This run uses the ASAP7 PDK with modified .lib files. The gates' delay, capacitance and power values were changed, so the results differ from those of the original ASAP7. The other PDK files (.lef, .gds, wire RC) are unchanged.

[src/rtl/alu_seq_ctrl.sv]
// alu_seq_ctrl: multi-cycle sequencer for the A/Q/M ALU datapath.
// Runs add, sub, Booth radix-2 multiply and non-restoring divide.
// Ports: clk, reset (async, active-low), start, op[1:0], abort,
//   datapath status q0/q_m1/a_sign; strobes ld_regs, add_en, sub_en,
//   shift_en, shift_left, qbit_en, qbit_val; iter, busy, done.
module alu_seq_ctrl #(
   parameter int N     = 8,
   parameter int CNT_W = 3
) (
   input  logic             clk,
   input  logic             reset,
   input  logic             start,
   input  logic [1:0]       op,
   input  logic             abort,
   input  logic             q0,
   input  logic             q_m1,
   input  logic             a_sign,
   output logic             ld_regs,
   output logic             add_en,
   output logic             sub_en,
   output logic             shift_en,
   output logic             shift_left,
   output logic             qbit_en,
   output logic             qbit_val,
   output logic [CNT_W-1:0] iter,
   output logic             busy,
   output logic             done
);

   typedef enum logic [3:0] {
      S_IDLE, S_INIT, S_EXEC, S_EVAL, S_SHIFT,
      S_DADD, S_QBIT, S_CORR, S_DONE
   } state_t;

   localparam logic [CNT_W-1:0] LAST = CNT_W'(N - 1);
   localparam logic [CNT_W-1:0] ONE  = CNT_W'(1);

   state_t           state, state_nxt;
   logic [1:0]       op_r, op_nxt;
   logic [CNT_W-1:0] iter_nxt;
   logic             last;

   assign last = (iter == LAST);
   assign busy = (state != S_IDLE);

   always_ff @(posedge clk or negedge reset) begin
      if (!reset) begin
         state <= S_IDLE;
         op_r  <= 2'b00;
         iter  <= '0;
      end else begin
         state <= state_nxt;
         op_r  <= op_nxt;
         iter  <= iter_nxt;
      end
   end

   always_comb begin
      state_nxt  = state;
      op_nxt     = op_r;
      iter_nxt   = iter;
      ld_regs    = 1'b0;
      add_en     = 1'b0;
      sub_en     = 1'b0;
      shift_en   = 1'b0;
      shift_left = 1'b0;
      qbit_en    = 1'b0;
      qbit_val   = 1'b0;
      done       = 1'b0;
      unique case (state)
         S_IDLE: begin
            if (start) begin
               state_nxt = S_INIT;
               op_nxt    = op;
            end
         end
         S_INIT: begin
            ld_regs  = 1'b1;
            iter_nxt = '0;
            if (!op_r[1])     state_nxt = S_EXEC;
            else if (!op_r[0]) state_nxt = S_EVAL;
            else              state_nxt = S_SHIFT;
         end
         S_EXEC: begin
            add_en    = ~op_r[0];
            sub_en    = op_r[0];
            state_nxt = S_DONE;
         end
         S_EVAL: begin
            // Booth recoding from the live {Q[0],Q[-1]} pair
            add_en    = ~q0 & q_m1;
            sub_en    = q0 & ~q_m1;
            state_nxt = S_SHIFT;
         end
         S_SHIFT: begin
            shift_en   = 1'b1;
            shift_left = op_r[0];
            if (op_r[0]) begin
               state_nxt = S_DADD;
            end else begin
               iter_nxt  = iter + ONE;
               state_nxt = last ? S_DONE : S_EVAL;
            end
         end
         S_DADD: begin
            // non-restoring: subtract while A >= 0, add back when negative
            sub_en    = ~a_sign;
            add_en    = a_sign;
            state_nxt = S_QBIT;
         end
         S_QBIT: begin
            qbit_en   = 1'b1;
            qbit_val  = ~a_sign;
            iter_nxt  = iter + ONE;
            state_nxt = last ? S_CORR : S_SHIFT;
         end
         S_CORR: begin
            add_en    = a_sign;
            state_nxt = S_DONE;
         end
         S_DONE: begin
            done      = 1'b1;
            state_nxt = S_IDLE;
         end
         default: begin
            state_nxt = S_IDLE;
         end
      endcase
      // cancel drops straight to IDLE without a done pulse
      if (abort && state != S_IDLE && state != S_DONE) begin
         state_nxt = S_IDLE;
         iter_nxt  = '0;
      end
   end

endmodule

[config.mk]
export PLATFORM = asap7
export DESIGN_NAME = alu_seq_ctrl
export DESIGN_NICKNAME = d
export VERILOG_FILES = /design/src/rtl/alu_seq_ctrl.sv
export SDC_FILE = /design/constraint.sdc
export NUM_CORES = 1
export LEC_CHECK = 0
export BUFFER_PORTS_ARGS = -buffer_cell BUFx2_ASAP7_75t_R
export CORE_MARGIN = 1.2
export CORE_UTILIZATION = 48
export CORNER = WC
export DETAILED_ROUTE_END_ITERATION = 10
export HOLD_SLACK_MARGIN = 15.0
export PLACE_DENSITY = 0.74
export SYNTH_ARGS = -nofsm -noshare
export SYNTH_HDL_FRONTEND = slang
export SYNTH_SLANG_ARGS = --single-unit
export WC_NLDM_LIB_FILES = /design/modified/asap7sc7p5t_AO_RVT_SS_nldm_211120.lib /design/modified/asap7sc7p5t_INVBUF_RVT_SS_nldm_220122.lib /design/modified/asap7sc7p5t_OA_RVT_SS_nldm_211120.lib /design/modified/asap7sc7p5t_SIMPLE_RVT_SS_nldm_211120.lib /design/modified/asap7sc7p5t_SEQ_RVT_SS_nldm_220123.lib
[constraint.sdc]
# times in ps, capacitances in fF
create_clock -name clk -period 345 [get_ports clk]
set_clock_uncertainty 10 [all_clocks]
set_input_delay 51.75 -clock clk [delete_from_list [all_inputs] [get_ports clk]]
set_output_delay 51.75 -clock clk [all_outputs]
set_load 3 [all_outputs]
[asap7_excerpts/config.mk]
# Excerpt of asap7/config.mk
# The design's config.mk overrides what is set with ?=.
export DONT_USE_CELLS          = *x1p*_ASAP7* *xp*_ASAP7*
export DONT_USE_CELLS          += SDF* ICG*
export PLACE_DENSITY ?= 0.60
export MIN_ROUTING_LAYER       ?= M2
export MIN_CLK_ROUTING_LAYER   ?= M4
export MAX_ROUTING_LAYER       ?= M7
[asap7_excerpts/tech.lef]
# Excerpt of asap7/lef/asap7_tech_1x_201209.lef
LAYER M2
  TYPE ROUTING ;
  DIRECTION HORIZONTAL ;
  WIDTH 0.018 ;
  PITCH 0.045 0.036 ;
END M2
LAYER M3
  TYPE ROUTING ;
  DIRECTION VERTICAL ;
  PITCH 0.036 ;
  WIDTH 0.018 ;
END M3
LAYER M4
  TYPE ROUTING ;
  DIRECTION HORIZONTAL ;
  PITCH 0.048 ;
  WIDTH 0.024 ;
END M4
LAYER M5
  TYPE ROUTING ;
  DIRECTION VERTICAL ;
  PITCH 0.048 ;
  WIDTH 0.024 ;
END M5
LAYER M6
  TYPE ROUTING ;
  DIRECTION HORIZONTAL ;
  PITCH 0.064 ;
  WIDTH 0.032 ;
END M6
LAYER M7
  TYPE ROUTING ;
  DIRECTION VERTICAL ;
  PITCH 0.064 ;
  WIDTH 0.032 ;
  TYPE ROUTING ;
  DIRECTION VERTICAL ;
END M7
# Excerpt of asap7/lef/asap7sc7p5t_28_R_1x_220121a.lef
SITE asap7sc7p5t
  CLASS CORE ;
  SIZE 0.054 BY 0.270 ;
END asap7sc7p5t
[asap7_excerpts/setRC.tcl]
# Excerpt of asap7/setRC.tcl
# kohm/um and fF/um, for estimates until the routed wires are extracted.
set_layer_rc -layer M2 -resistance 4.62311E-02 -capacitance 1.84542E-01
set_layer_rc -layer M3 -resistance 3.63251E-02 -capacitance 1.53955E-01
set_layer_rc -layer M4 -resistance 2.03083E-02 -capacitance 1.89434E-01
set_layer_rc -layer M5 -resistance 1.93005E-02 -capacitance 1.71593E-01
set_layer_rc -layer M6 -resistance 1.18619E-02 -capacitance 1.76146E-01
set_layer_rc -layer M7 -resistance 1.25311E-02 -capacitance 1.47030E-01
set_wire_rc -signal -resistance 3.23151E-02 -capacitance 1.73323E-01
set_wire_rc -clock -resistance 5.13971E-02 -capacitance 1.44549E-01
[asap7_excerpts/modified/cells.lib]
/* modified .lib (not the original values) */
/* An excerpt, not the whole library; the values are the modified ones that the flow read. It holds,
   for a selection of cell families, the type with the most total area after synthesis (run 1). It
   also covers part of the worst setup path after synthesis (run 1). Delay tables are given for some
   arcs of that path, cut to the rows and columns near its slews and loads. Of an arc's conditions,
   only those that set its delay on the path are kept. Further tables are examples, with their first
   few index points only. All files have the units and conditions of the first. Everything else is
   left out. */
/* /design/modified/asap7sc7p5t_AO_RVT_SS_nldm_211120.lib (modified) */
library (asap7sc7p5t_AO_RVT_SS_nldm_211120) {
  delay_model : table_lookup;
  capacitive_load_unit (1,ff);
  leakage_power_unit : "1pW";
  time_unit : "1ps";
  voltage_unit : "1V";
  nom_voltage : 0.63;
  lu_table_template (delay_template_7x7_x1) {
    variable_1 : input_net_transition;
    variable_2 : total_output_net_capacitance;
  }
  power_lut_template (power_template_7x7_x1) {
    variable_1 : input_transition_time;
    variable_2 : total_output_net_capacitance;
  }
  cell (AO21x1_ASAP7_75t_R) {
    area : 0.08748;
    leakage_power () {
      value : 1053.08;
    }
    pin (Y) {
      direction : output;
      function : "(A1 * A2) + (B)";
      internal_power () {
        related_pin : "B";
        when : "(!A1 * !A2)";
        rise_power (power_template_7x7_x1) {
          index_1 ("5, 10");
          index_2 ("0.72, 1.44");
          values ( \
            "0.0941268, 0.0972146", \
            "0.0914003, 0.0946076" \
          );
        }
      }
    }
    pin (A1) {
      direction : input;
      capacitance : 0.751179;
      rise_capacitance : 0.751179;
      fall_capacitance : 0.740308;
    }
    pin (A2) {
      direction : input;
      capacitance : 0.771248;
      rise_capacitance : 0.7709;
      fall_capacitance : 0.771248;
    }
    pin (B) {
      direction : input;
      capacitance : 0.772546;
      rise_capacitance : 0.766998;
      fall_capacitance : 0.772546;
    }
  }
  cell (AO32x1_ASAP7_75t_R) {
    area : 0.11664;
    pin (Y) {
      direction : output;
      function : "(A1 * A2 * A3) + (B1 * B2)";
      timing () {
        related_pin : "B1";
        timing_sense : positive_unate;
        timing_type : combinational;
        when : "(A1 * A2 * !A3 * B2)";
        cell_rise (delay_template_7x7_x1) {
          index_1 ("5, 10, 20");
          index_2 ("1.44, 2.88, 5.76");
          values ( \
            "44.8815, 56.9166, 78.8695", \
            "46.8075, 58.8123, 80.6578", \
            "50.4042, 62.4309, 84.4054" \
          );
        }
      }
    }
    pin (A1) {
      direction : input;
      capacitance : 0.681788;
      rise_capacitance : 0.677595;
      fall_capacitance : 0.681788;
    }
    pin (A2) {
      direction : input;
      capacitance : 0.558967;
      rise_capacitance : 0.558967;
      fall_capacitance : 0.555051;
    }
    pin (A3) {
      direction : input;
      capacitance : 0.629485;
      rise_capacitance : 0.629485;
      fall_capacitance : 0.623908;
    }
    pin (B1) {
      direction : input;
      capacitance : 0.606472;
      rise_capacitance : 0.606472;
      fall_capacitance : 0.606129;
    }
    pin (B2) {
      direction : input;
      capacitance : 0.544717;
      rise_capacitance : 0.544717;
      fall_capacitance : 0.5386;
    }
  }
}
/* /design/modified/asap7sc7p5t_INVBUF_RVT_SS_nldm_220122.lib (modified) */
library (asap7sc7p5t_INVBUF_RVT_SS_nldm_211120) {
  lu_table_template (delay_template_7x7_x1) {
    variable_1 : input_net_transition;
    variable_2 : total_output_net_capacitance;
  }
  cell (BUFx6f_ASAP7_75t_R) {
    area : 0.1458;
    leakage_power () {
      value : 3394.63;
    }
    pin (Y) {
      direction : output;
      function : "A";
      timing () {
        related_pin : "A";
        timing_sense : positive_unate;
        timing_type : combinational;
        cell_fall (delay_template_7x7_x1) {
          index_1 ("10, 20, 40, 80");
          index_2 ("2.88, 5.76, 11.52");
          values ( \
            "35.2019, 39.8139, 47.5753", \
            "40.0434, 44.7476, 52.595", \
            "49.6074, 54.3437, 62.15", \
            "63.6908, 68.7832, 77.0552" \
          );
        }
      }
    }
    pin (A) {
      direction : input;
      capacitance : 1.19759;
      rise_capacitance : 1.19759;
      fall_capacitance : 1.19628;
    }
  }
  cell (INVx1_ASAP7_75t_R) {
    area : 0.04374;
    leakage_power () {
      value : 367.722;
    }
    pin (Y) {
      direction : output;
      function : "!A";
    }
    pin (A) {
      direction : input;
      capacitance : 0.833423;
      rise_capacitance : 0.833423;
      fall_capacitance : 0.832481;
    }
  }
  cell (INVx3_ASAP7_75t_R) {
    area : 0.0729;
    pin (Y) {
      direction : output;
      function : "!A";
      timing () {
        related_pin : "A";
        timing_sense : negative_unate;
        timing_type : combinational;
        cell_rise (delay_template_7x7_x1) {
          index_1 ("20, 40");
          index_2 ("2.88, 5.76, 11.52");
          values ( \
            "21.2835, 29.2206, 45.2644", \
            "28.4053, 38.7867, 55.0726" \
          );
        }
      }
    }
    pin (A) {
      direction : input;
      capacitance : 2.36472;
      rise_capacitance : 2.36472;
      fall_capacitance : 2.36131;
    }
  }
}
/* /design/modified/asap7sc7p5t_OA_RVT_SS_nldm_211120.lib (modified) */
library (asap7sc7p5t_OA_RVT_SS_nldm_211120) {
  lu_table_template (delay_template_7x7_x1) {
    variable_1 : input_net_transition;
    variable_2 : total_output_net_capacitance;
  }
  cell (OA21x2_ASAP7_75t_R) {
    area : 0.10206;
    leakage_power () {
      value : 2320.98;
    }
    pin (Y) {
      direction : output;
      function : "(A1 * B) + (A2 * B)";
      timing () {
        related_pin : "A1";
        timing_sense : positive_unate;
        timing_type : combinational;
        cell_rise (delay_template_7x7_x1) {
          index_1 ("5, 10");
          index_2 ("1.44, 2.88, 5.76");
          values ( \
            "25.9697, 30.9596, 39.6689", \
            "27.2864, 32.2832, 40.9953" \
          );
        }
      }
    }
    pin (A1) {
      direction : input;
      capacitance : 0.656646;
      rise_capacitance : 0.650664;
      fall_capacitance : 0.656646;
    }
    pin (A2) {
      direction : input;
      capacitance : 0.694943;
      rise_capacitance : 0.694943;
      fall_capacitance : 0.693946;
    }
    pin (B) {
      direction : input;
      capacitance : 0.680458;
      rise_capacitance : 0.680458;
      fall_capacitance : 0.6727;
    }
  }
}
/* /design/modified/asap7sc7p5t_SIMPLE_RVT_SS_nldm_211120.lib (modified) */
library (asap7sc7p5t_SIMPLE_RVT_SS_nldm_211120) {
  lu_table_template (delay_template_7x7_x1) {
    variable_1 : input_net_transition;
    variable_2 : total_output_net_capacitance;
  }
  power_lut_template (power_template_7x7_x1) {
    variable_1 : input_transition_time;
    variable_2 : total_output_net_capacitance;
  }
  cell (AND2x2_ASAP7_75t_R) {
    area : 0.08748;
    leakage_power () {
      value : 2122.95;
    }
    pin (Y) {
      direction : output;
      function : "(A * B)";
      internal_power () {
        related_pin : "B";
        rise_power (power_template_7x7_x1) {
          index_1 ("5, 10");
          index_2 ("1.44, 2.88, 5.76");
          values ( \
            "0.177725, 0.185469, 0.192347", \
            "0.175552, 0.182783, 0.189848" \
          );
        }
      }
    }
    pin (A) {
      direction : input;
      capacitance : 0.474346;
      rise_capacitance : 0.474346;
      fall_capacitance : 0.463383;
    }
    pin (B) {
      direction : input;
      capacitance : 0.519811;
      rise_capacitance : 0.519281;
      fall_capacitance : 0.519811;
    }
  }
  cell (AND4x1_ASAP7_75t_R) {
    area : 0.10206;
    pin (Y) {
      direction : output;
      function : "(A * B * C * D)";
      timing () {
        related_pin : "C";
        timing_sense : positive_unate;
        timing_type : combinational;
        cell_rise (delay_template_7x7_x1) {
          index_1 ("20, 40, 80");
          index_2 ("0.72, 1.44, 2.88");
          values ( \
            "43.6464, 49.8424, 60.2739", \
            "47.3634, 53.5231, 63.9134", \
            "53.7519, 60.0827, 70.752" \
          );
        }
      }
    }
    pin (A) {
      direction : input;
      capacitance : 0.586245;
      rise_capacitance : 0.585547;
      fall_capacitance : 0.586245;
    }
    pin (B) {
      direction : input;
      capacitance : 0.541597;
      rise_capacitance : 0.541597;
      fall_capacitance : 0.53226;
    }
    pin (C) {
      direction : input;
      capacitance : 0.537748;
      rise_capacitance : 0.537748;
      fall_capacitance : 0.526786;
    }
    pin (D) {
      direction : input;
      capacitance : 0.55807;
      rise_capacitance : 0.55807;
      fall_capacitance : 0.54569;
    }
  }
  cell (NAND2x1_ASAP7_75t_R) {
    area : 0.08748;
    leakage_power () {
      value : 560.945;
    }
    pin (Y) {
      direction : output;
      function : "(!A) + (!B)";
      timing () {
        related_pin : "A";
        timing_sense : negative_unate;
        timing_type : combinational;
        cell_rise (delay_template_7x7_x1) {
          index_1 ("5, 10, 20");
          index_2 ("0.72, 1.44, 2.88");
          values ( \
            "12.8318, 16.9005, 24.8667", \
            "14.2412, 18.345, 26.3441", \
            "17.2739, 21.3527, 29.3521" \
          );
        }
      }
    }
    pin (A) {
      direction : input;
      capacitance : 1.16537;
      rise_capacitance : 1.16537;
      fall_capacitance : 1.12445;
    }
    pin (B) {
      direction : input;
      capacitance : 1.1648;
      rise_capacitance : 1.16468;
      fall_capacitance : 1.1648;
    }
  }
  cell (NOR2x1_ASAP7_75t_R) {
    area : 0.08748;
    leakage_power () {
      value : 906.195;
    }
    pin (Y) {
      direction : output;
      function : "(!A * !B)";
      timing () {
        related_pin : "A";
        timing_sense : negative_unate;
        timing_type : combinational;
        cell_rise (delay_template_7x7_x1) {
          index_1 ("5, 10");
          index_2 ("0.72, 1.44, 2.88");
          values ( \
            "12.4108, 16.5494, 24.7362", \
            "13.8634, 18.0326, 26.2531" \
          );
        }
      }
    }
    pin (A) {
      direction : input;
      capacitance : 1.13765;
      rise_capacitance : 1.10484;
      fall_capacitance : 1.13765;
    }
    pin (B) {
      direction : input;
      capacitance : 1.15634;
      rise_capacitance : 1.15634;
      fall_capacitance : 1.15426;
    }
  }
  cell (OR3x1_ASAP7_75t_R) {
    area : 0.08748;
    leakage_power () {
      value : 697.009;
    }
    pin (Y) {
      direction : output;
      function : "(A) + (B) + (C)";
      timing () {
        related_pin : "A";
        timing_sense : positive_unate;
        timing_type : combinational;
        cell_rise (delay_template_7x7_x1) {
          index_1 ("5, 10, 20");
          index_2 ("0.72, 1.44");
          values ( \
            "15.5931, 19.5434", \
            "17.0068, 20.9765", \
            "19.8259, 23.7746" \
          );
        }
      }
    }
    pin (A) {
      direction : input;
      capacitance : 0.818277;
      rise_capacitance : 0.818277;
      fall_capacitance : 0.817174;
    }
    pin (B) {
      direction : input;
      capacitance : 0.761245;
      rise_capacitance : 0.75142;
      fall_capacitance : 0.761245;
    }
    pin (C) {
      direction : input;
      capacitance : 0.762022;
      rise_capacitance : 0.74871;
      fall_capacitance : 0.762022;
    }
  }
  cell (TIEHIx1_ASAP7_75t_R) {
    area : 0.04374;
    leakage_power () {
      value : 0.507834;
    }
    pin (H) {
      direction : output;
      function : "1";
    }
  }
  cell (XNOR2x2_ASAP7_75t_R) {
    area : 0.16038;
    leakage_power () {
      value : 2984.76;
    }
    pin (Y) {
      direction : output;
      function : "(A * B) + (!A * !B)";
      timing () {
        related_pin : "A";
        timing_sense : positive_unate;
        timing_type : combinational;
        when : "B";
        cell_rise (delay_template_7x7_x1) {
          index_1 ("5, 10");
          index_2 ("1.44, 2.88");
          values ( \
            "25.1362, 29.7751", \
            "26.1794, 30.8199" \
          );
        }
      }
    }
    pin (A) {
      direction : input;
      capacitance : 0.920235;
      rise_capacitance : 0.919405;
      fall_capacitance : 0.920235;
    }
    pin (B) {
      direction : input;
      capacitance : 0.875967;
      rise_capacitance : 0.875967;
      fall_capacitance : 0.789121;
    }
  }
}
/* /design/modified/asap7sc7p5t_SEQ_RVT_SS_nldm_220123.lib (modified) */
library (asap7sc7p5t_SEQ_RVT_SS_nldm_220123) {
  lu_table_template (delay_template_7x7) {
    variable_1 : input_net_transition;
    variable_2 : total_output_net_capacitance;
  }
  power_lut_template (passive_power_template_7x1) {
    variable_1 : input_transition_time;
  }
  cell (DFFASRHQNx1_ASAP7_75t_R) {
    area : 0.37908;
    leakage_power () {
      value : 2402.63;
    }
    pin (QN) {
      direction : output;
      function : "IQN";
      timing () {
        related_pin : "CLK";
        timing_sense : non_unate;
        timing_type : rising_edge;
        cell_fall (delay_template_7x7) {
          index_1 ("5, 10");
          index_2 ("0.72, 1.44");
          values ( \
            "60.259, 67.2738", \
            "61.6331, 68.6637" \
          );
        }
      }
    }
    pin (CLK) {
      direction : input;
      capacitance : 0.607575;
      rise_capacitance : 0.607575;
      fall_capacitance : 0.606754;
      internal_power () {
        when : "(!D * !RESETN * !SETN * !QN)";
        rise_power (passive_power_template_7x1) {
          index_1 ("5, 10, 20");
          values ( \
            "0.256844, 0.254942, 0.251929" \
          );
        }
      }
    }
    pin (D) {
      direction : input;
      capacitance : 0.738935;
      rise_capacitance : 0.738935;
      fall_capacitance : 0.73037;
    }
    pin (RESETN) {
      direction : input;
      capacitance : 0.985635;
      rise_capacitance : 0.985635;
      fall_capacitance : 0.981492;
    }
    pin (SETN) {
      direction : input;
      capacitance : 1.43697;
      rise_capacitance : 1.43697;
      fall_capacitance : 1.43626;
    }
    ff (IQN,IQNN) {
      clear : "!SETN";
      clocked_on : "CLK";
      next_state : "!D";
      preset : "!RESETN";
    }
  }
}
(results with the modified .lib)
# ---- Cells and area after synthesis (run 1), for the excerpt's cell types
# lib_cell n area_um2
set synth_cell_usage {}
lappend synth_cell_usage {DFFASRHQNx1 9 3.412}
lappend synth_cell_usage {AND2x2 10 0.875}
lappend synth_cell_usage {AND4x1 7 0.714}
lappend synth_cell_usage {AO21x1 8 0.700}
lappend synth_cell_usage {OA21x2 5 0.510}
lappend synth_cell_usage {AO32x1 4 0.467}
lappend synth_cell_usage {INVx1 10 0.437}
lappend synth_cell_usage {NOR2x1 5 0.437}
lappend synth_cell_usage {BUFx6f 2 0.292}
lappend synth_cell_usage {OR3x1 3 0.262}
lappend synth_cell_usage {NAND2x1 2 0.175}
lappend synth_cell_usage {XNOR2x2 1 0.160}
lappend synth_cell_usage {INVx3 1 0.073}
lappend synth_cell_usage {TIEHIx1 1 0.044}
lappend synth_cell_usage {{types not in the excerpt (12)} 22 2.537}
lappend synth_cell_usage {{all cells} 90 11.095}

# ---- Cell delays on the worst setup path before layout (run 1)
# OpenSTA, ideal clock, no wires.
dict set report synth_path_start {
  path_kind {flip-flop to output port}
  launch_clock_arrival_ps 0.0
}
# lib_cell arc edges in_slew_ps load_fF cell_delay_ps
set synth_path_arcs {}
lappend synth_path_arcs {DFFASRHQNx1 CLK->QN rise->fall 0.0 1.20 63.5}
lappend synth_path_arcs {BUFx6f A->Y fall->fall 31.1 8.41 53.7}
lappend synth_path_arcs {INVx3 A->Y fall->rise 30.1 4.08 28.7}
lappend synth_path_arcs {AND4x1 C->Y rise->rise 35.1 0.77 46.9}
lappend synth_path_arcs {AO21x1 B->Y rise->rise 22.9 0.61 28.8}
lappend synth_path_arcs {AO32x1 B1->Y rise->rise 18.2 3.00 62.7}
dict set report synth_path_end {
  t_arrival_ps 284.3
  required_time_ps 283.2
  slack_ps -1.0
}

(results with the modified .lib)
==> results of run 1 <==
-- power by group through the flow --
stage	clock network (W)	logic [W]	registers [W]
after floorplan	0	0.000119	0.0000455
after global placement	0	0.000143	0.0000512
after detailed placement	0	0.000144	0.0000518
after CTS	0.0000253	0.000169	0.0000490
after global routing	0.0000263	0.000186	0.0000501
final	0.0000248	0.000180	0.0000494
-- registers in the layout, summed over array words and instances, names as in the netlist --
signal	flops
state	4
op_r	2
iter	3
-- worst register-to-register path: stages, from the launching register on --
cell	delay, ps
DFFASRHQNx1	98
INVx2	46
BUFx3	53
BUFx6f	34
BUFx6f	32
AND4x2	57
AND4x1	46
AO221x1	37
-- final timing paths --
kind | slack, ps | depth (start not counted) | from | to
setup / recovery | -117 | 5 | state[1] | sub_en
hold / removal | 43 | 3 | op[0] | op_r[0]
setup reg to reg | -89 | 7 | state[2] | iter[2]
hold reg to reg | 104 | 2 | iter[1] | iter[1]
max in group asynchronous | 245 | 3 | reset | op_r[0]
min in group asynchronous | 44 | 3 | reset | iter[2]
-- cell usage after synthesis --
cell / count / share of area
AND2x2: 10 / 0.079
AND3x1: 6 / 0.047
AND4x1: 7 / 0.064
AND5x1: 1 / 0.011
AO21x1: 8 / 0.063
AO221x1: 2 / 0.026
AO32x1: 4 / 0.042
AO33x2: 1 / 0.013
BUFx12f: 1 / 0.024
BUFx3: 2 / 0.016
BUFx4f: 2 / 0.021
BUFx6f: 2 / 0.026
DFFASRHQNx1: 9 / 0.31
INVx1: 10 / 0.039
INVx2: 1 / 0.0053
INVx3: 1 / 0.0066
INVx8: 1 / 0.013
NAND2x1: 2 / 0.016
NOR2x1: 5 / 0.039
OA211x2: 1 / 0.011
OA21x2: 5 / 0.046
OAI21x1: 3 / 0.032
OR3x1: 3 / 0.024
OR5x1: 1 / 0.011
TIEHIx1: 1 / 0.0039
XNOR2x2: 1 / 0.014
-- routing by layer --
metal | part of all wire | GRT usage
M7 | 0 | 0
M6 | 0 | 0
M5 | 0.064 | 0.0336
M4 | 0.13 | 0.0262
M3 | 0.46 | 0.144
M2 | 0.33 | 0.151
-- per-stage QoR --
| stage | utilization | TNS, ps | hold slack [ps] | total power (W) |
|---|---|---|---|---|
| 5_1_grt | 0.787 | -1441 | 38.2 | 0.000262 |
| 3_3_place_gp | 0.658 | -133 | 79.7 | 0.000194 |
| 4_1_cts | 0.750 | -956 | 40.5 | 0.000244 |
| 6_report | 0.787 | -1242 | 42.5 | 0.000254 |
| 2_1_floorplan | - | 0 | 20.6 | 0.000164 |
| 3_5_place_dp | 0.658 | -174 | 79.7 | 0.000196 |
-- kinds of logic (layout without fill, tap and decap cells) --
| logic type | Yosys count | after routing | share of synthesized area |
|---|---|---|---|
| other cells | 1 | 9 | 0.00394 |
| xor+xnor | 1 | 1 | 0.0145 |
| flops | 9 | 9 | 0.307 |
| compound gates | 24 | 24 | 0.233 |
| buf+inv | 20 | 74 | 0.151 |
| simple gates | 35 | 35 | 0.290 |
-- cell type report --
class | instances | area share
Clock buffer | 4 | 0.0195
Timing Repair Buffer | 57 | 0.305
Inverter | 13 | 0.0425
Tie cell | 9 | 0.0229
Multi-Input combinational cell | 60 | 0.353
Tap cell | 34 | 0.0578
Sequential cell | 9 | 0.199
-- what timing repair did --
item                                   4_1_cts  5_1_grt
pin swaps                                    6        5
gates cloned                                 0        0
setup endpoints to repair                   19       18
hold buffers                                 4        0
endpoints found under the hold margin       11        0
setup buffers                               10        8
resized for setup                           26       17
==> summary.md, run 1 <==
| Metric | Value |
|---|---|
| Final setup margin | -117 ps |
| Overall die width | 7.21 um |
| Most common cell after layout, fill and taps aside | BUFx2 |
| M4 WL | 40 um |
| Worst path cell trace | INVx4, AND4x1, AO21x1, AO32x1, BUFx3 |
| Reg area | ~3.4 um^2 |
| Crit path time final | ~460 ps |
| Crit Path Max Fanout | 6 |
| Max Clock Freq | approximately 2.2 GHz |
| Critical Path AT | ~400 ps |
| P&R area growth vs syn | 54.7% |
| Max H-tree Level | 1 |
| Total global routing overflow | 0 |
| Post-route cell area | between 15 and 20 um^2 |
| Max-slew violation count | 0 |
| Status | finished with violations |
| Post-DP HPWL | ~210 um |
| Global Route Usage Sum | 0.0725 |
| Placed cell areas | 14.4 um^2 |
| Vias per cell | slightly below 6 |
| Reg clk slew, reported paths | approximately 47 ps |
| Remaining DRCs | 0 |
| CTS root buf | BUFx2 |
| Clock latency on the worst-skew pair | 87 ps |
| M3 WL | around 140 um |
| TritonCTS Buffers | 3 |
| Number of global-route vias before repair | just over 1k |
| Critical setup path kind | reg2out |
| YS warnings | 1 |
| Setup WS pre-CTS | -29.0 ps |
| DRT antenna net count | 0 |
| Die height | slightly above 7 um |
| PwrDens | 14800 nW/um^2 |
| Sequential area share after synthesis | 0.307 |
| Core footprint | 21.8 um^2 |
| Starting Density | 0.509 |
| Clock power share | 0.097 |
| Final period utilization | 1.34 |
| Leak pwr | 176 nW |
| MaxCap Viol Count | 0 |
| Synthesized area | ~11 um^2 |
| Clock tree buffer depth | 2 |
| Least-Margin Pin Slew | 114 ps |
| WL final | 297 um |
| Drt wl/cell | 1.60 um |
| Row Count | 17 |
| Failing checks | negative setup slack |
| Dpl cells | ~160 |
| Most frequent cells in the layout | BUFx2 (34), BUFx3 (14), BUFx6f (12), INVx1 (10) |
| Peak supply drop | 6670 uV |
| Share of power burned in registers | 0.195 |
| Internal power | roughly 0.00015 W |
| First-pass GRT wire length | around 460 um |
| First drt pass iteration count | 3 |
| Gp weighted congestion | approximately 0.47 |
| Avg Inst Size Synth | roughly 0.12 um^2 |
| Setup crit end kind | primary output |
| Fin nets | roughly 160 |
| Setup violations, final | 18 |
| WP buf/inv | 2 |
| I/O Buffers | 20 |
| Worst hold path class | in2reg |
| Die ar. | 51.9 um^2 |
| Delay-heaviest family, CP | flip-flops |
| Non-Filler Instances | around 190 |
| Psw | roughly 0.00010 W |
| RSZ-0062 raised after global routing | true |
| FF+latch count, synth | 9 |
| Tightest slew margin relative to the limit | 0.643 |
| Peak per-stage delay on the critical path | around 110 ps |
| Syn Inst Count | 90 |
| Clock sinks | 9 |
| Io pins | 21 |
| CP required | between 200 and 300 ps |
| CTS tree | done |
| Area taken by multi-input logic gates | approximately 6.1 um^2 |
| Max stage delay cell, worst path | DFFASRHQNx1 |
| Final hold violation count | 0 |
| Yosys cell types | 26 |
| # diodes | 0 |
| Comb power frac | 0.708 |
| Share of layout cells above drive strength 1 | 0.559 |
| DRC marker count from the first detailed-route iteration | 23 |
| M2 wire length | between 90 and 100 um |
| Largest net degree at the start of global routing | 10 |
| Via count | 1089 |
| CP startpoint kind | register |
| Switching share of power | 0.400 |
| Layout filler cell count | 117 |
Note: power is estimated with default switching activity, not from simulation.
==> run 2, diff against run 1 <==
==> constraint.sdc (replaced) <==
# times in ps, capacitances in fF
create_clock -name clk -period 420 [get_ports clk]
set_clock_uncertainty 10 [all_clocks]
set_input_delay 63 -clock clk [delete_from_list [all_inputs] [get_ports clk]]
set_output_delay 63 -clock clk [all_outputs]
set_load 3 [all_outputs]
(results with the modified .lib)
==> summary.md, run 2 (synthesis gave the netlist of run 1 again) <==
| Metric | Value |
|---|---|
| Status | finished with violations (unchanged) |
| Failing checks | negative setup slack (unchanged) |
| Tightest slew margin relative to the limit | 0.577 (was 0.643) |
| Reg area | 3.41 um^2 (unchanged) |
| Fin nets | 147 (was 162) |
| Setup violations, final | 8 (was 18) |
| Final hold violation count | 0 (unchanged) |
| Drt wl/cell | 1.44 um (was 1.60 um) |
| Layout filler cell count | 131 (was 117) |
| Number of global-route vias before repair | 964 (was 1034) |
| Starting Density | 0.509 (unchanged) |
| Reg-to-Reg End | state[2] (was iter[2]) |
| DRT antenna net count | 0 (unchanged) |
| P&R area growth vs syn | 37.5% (was 54.7%) |
| Core footprint | 21.8 um^2 (unchanged) |
| Max H-tree Level | 1 (unchanged) |
| Clock latency on the worst-skew pair | 86 ps (was 87 ps) |
| Tot Pwr | 0.000183 W (was 0.000254 W) |
| Fin util | 0.699 (was 0.787) |
| Peak supply drop | 4150 uV (was 6670 uV) |
| Reg clk slew, reported paths | 48 ps (was 47 ps) |
| Die ar. | 51.9 um^2 (unchanged) |
| Max-slew violation count | 0 (unchanged) |
| CP required | 347 ps (was 283 ps) |
| Max Clock Freq | approximately 2.1 GHz |
| I/O Buffers | 20 (unchanged) |
| Post-DP HPWL | 190 um (was 208 um) |
| CTS root buf | BUFx2 (unchanged) |
| Remaining DRCs | 0 (unchanged) |
| Clock tree buffer depth | 2 (unchanged) |
| Worst reg2reg path depth | 5 (was 7) |
| WL final | 247 um (was 297 um) |
| RSZ-0062 raised after global routing | true (unchanged) |
| Io pins | 21 (unchanged) |
| Row Count | 17 (unchanged) |
| Area taken by multi-input logic gates | 6.04 um^2 (was 6.07 um^2) |
| TritonCTS Buffers | 3 (unchanged) |
| Placed cell areas | 13.5 um^2 (was 14.4 um^2) |
| Gp weighted congestion | 0.460 (was 0.471) |
| Setup crit end kind | primary output (unchanged) |
| Die height | 7.21 um (unchanged) |
| Top reg by flops | state (unchanged) |
| CP startpoint kind | register (unchanged) |
| Clock sinks | 9 (unchanged) |
| Post-route cell area | 15.3 um^2 (was 17.2 um^2) |
| Final setup margin | -58.2 ps (was -117 ps) |
| First drt pass iteration count | 2 (was 3) |
| DRC marker count from the first detailed-route iteration | 31 (was 23) |
| Crit path time final | roughly 480 ps |
| Top Registers | state: 4 flops, iter: 3 flops, op_r: 2 flops (unchanged) |
| Vias per cell | 5.98 (was 5.85) |
| Most frequent cells in the layout | BUFx2 (38), INVx1 (10), AND2x2 (9), DFFASRHQNx1 (9), TIEHIx1 (9) (was BUFx2 (34), BUFx3 (14), BUFx6f (12), INVx1 (10)) |
| Leak pwr | 137 nW (was 176 nW) |
| First-pass GRT wire length | 417 um (was 460 um) |
| PwrDens | 12000 nW/um^2 (was 14800 nW/um^2) |
| Worst hold path class | in2async (was in2reg) |
| Total global routing overflow | 0 (unchanged) |
| TNS Setup | -336 ps (was -1242 ps) |
| Crit Path Max Fanout | 5 (was 6) |
| CTS tree | done (unchanged) |
| MaxCap Viol Count | 0 (unchanged) |
| R2R Path Start | op_r[0] (was state[2]) |
| Setup WS pre-CTS | 21.5 ps (was -29.0 ps) |
| Most common cell after layout, fill and taps aside | BUFx2 (unchanged) |
| Via count | 1022 (was 1089) |
| Critical setup path kind | reg2out (unchanged) |
| Overall die width | 7.21 um (unchanged) |
| Least-Margin Pin Slew | 135 ps (was 114 ps) |
| Flip-flop count of the largest register after layout | 4 (unchanged) |
| Global Route Usage Sum | 0.0632 (was 0.0725) |
| Final period utilization | 1.14 |
| Share of layout cells above drive strength 1 | 0.496 (was 0.559) |
| R2R Setup Slk | 22 ps (was -89 ps) |
| Largest net degree at the start of global routing | 15 (was 10) |
| # diodes | 0 (unchanged) |
| Critical Path AT | 405 ps (was 400 ps) |
[run 2: cell count changes in the layout (fill, tap and decap cells not counted), sizes merged]
cell / before / now
BUF: 61 / 46
[run 2: how the worst max path moves through the flow]
| stage | start | cells past startpoint | end | slack (ps) |
|---|---|---|---|---|
| CTS | op_r[0] | 5 | sub_en | -57 |
| finish | op_r[0] | 5 | sub_en | -58 |
| detailed placement | state[2] | 5 | iter[2] | 21 |
| global route | op_r[0] | 5 | sub_en | -69 |
| global placement | state[2] | 5 | iter[2] | 25 |
| floorplan | state[1] | 5 | sub_en | 63 |
[run 2: metal layers]
layer	up-vias	GRT usage	wire [um]
M1	402	-	-
M2	539	0.136	90
M3	68	0.134	126
M4	13	0.0213	23
M5	0	0.0143	7
M6	0	0	0
M7	-	0	0
[run 2: critical path: stages (launching register included)]
cell and delay [ps]:
DFFASRHQNx1 119, INVx8 27, AND4x1 30, AO21x1 39, AO32x1 53, BUFx3 49
[run 2: area by class of cell]
class                           count  area share
Tie cell                            9      0.0258
Multi-Input combinational cell     60       0.396
Clock buffer                        4      0.0220
Tap cell                           34      0.0650
Timing Repair Buffer               42       0.221
Inverter                           13      0.0468
Sequential cell                     9       0.224
[run 2: metrics by stage]
stage | cells | hold slack (ps)
final | 171 | 25.3
after global routing | 171 | 24.9
after CTS | 168 | 25.5
after floorplan | 98 | 31.8
after detailed placement | 152 | 93.1
after global placement | 152 | 92.5
[run 2: repair_timing]
action | in CTS | in global routing
pin swaps | 1 | 2
setup endpoints to repair | 9 | 9
hold buffers | 3 | 0
hold endpoints to repair | 11 | 0
setup buffers | 9 | 3
gates resized for setup | 6 | 6
[run 2: power breakdown]
group / internal, W / total (W) / switching (W)
clock: 0.0000120 / 0.0000206 / 0.00000861
sequential: 0.0000294 / 0.0000431 / 0.0000137
combinational: 0.0000641 / 0.000119 / 0.0000552
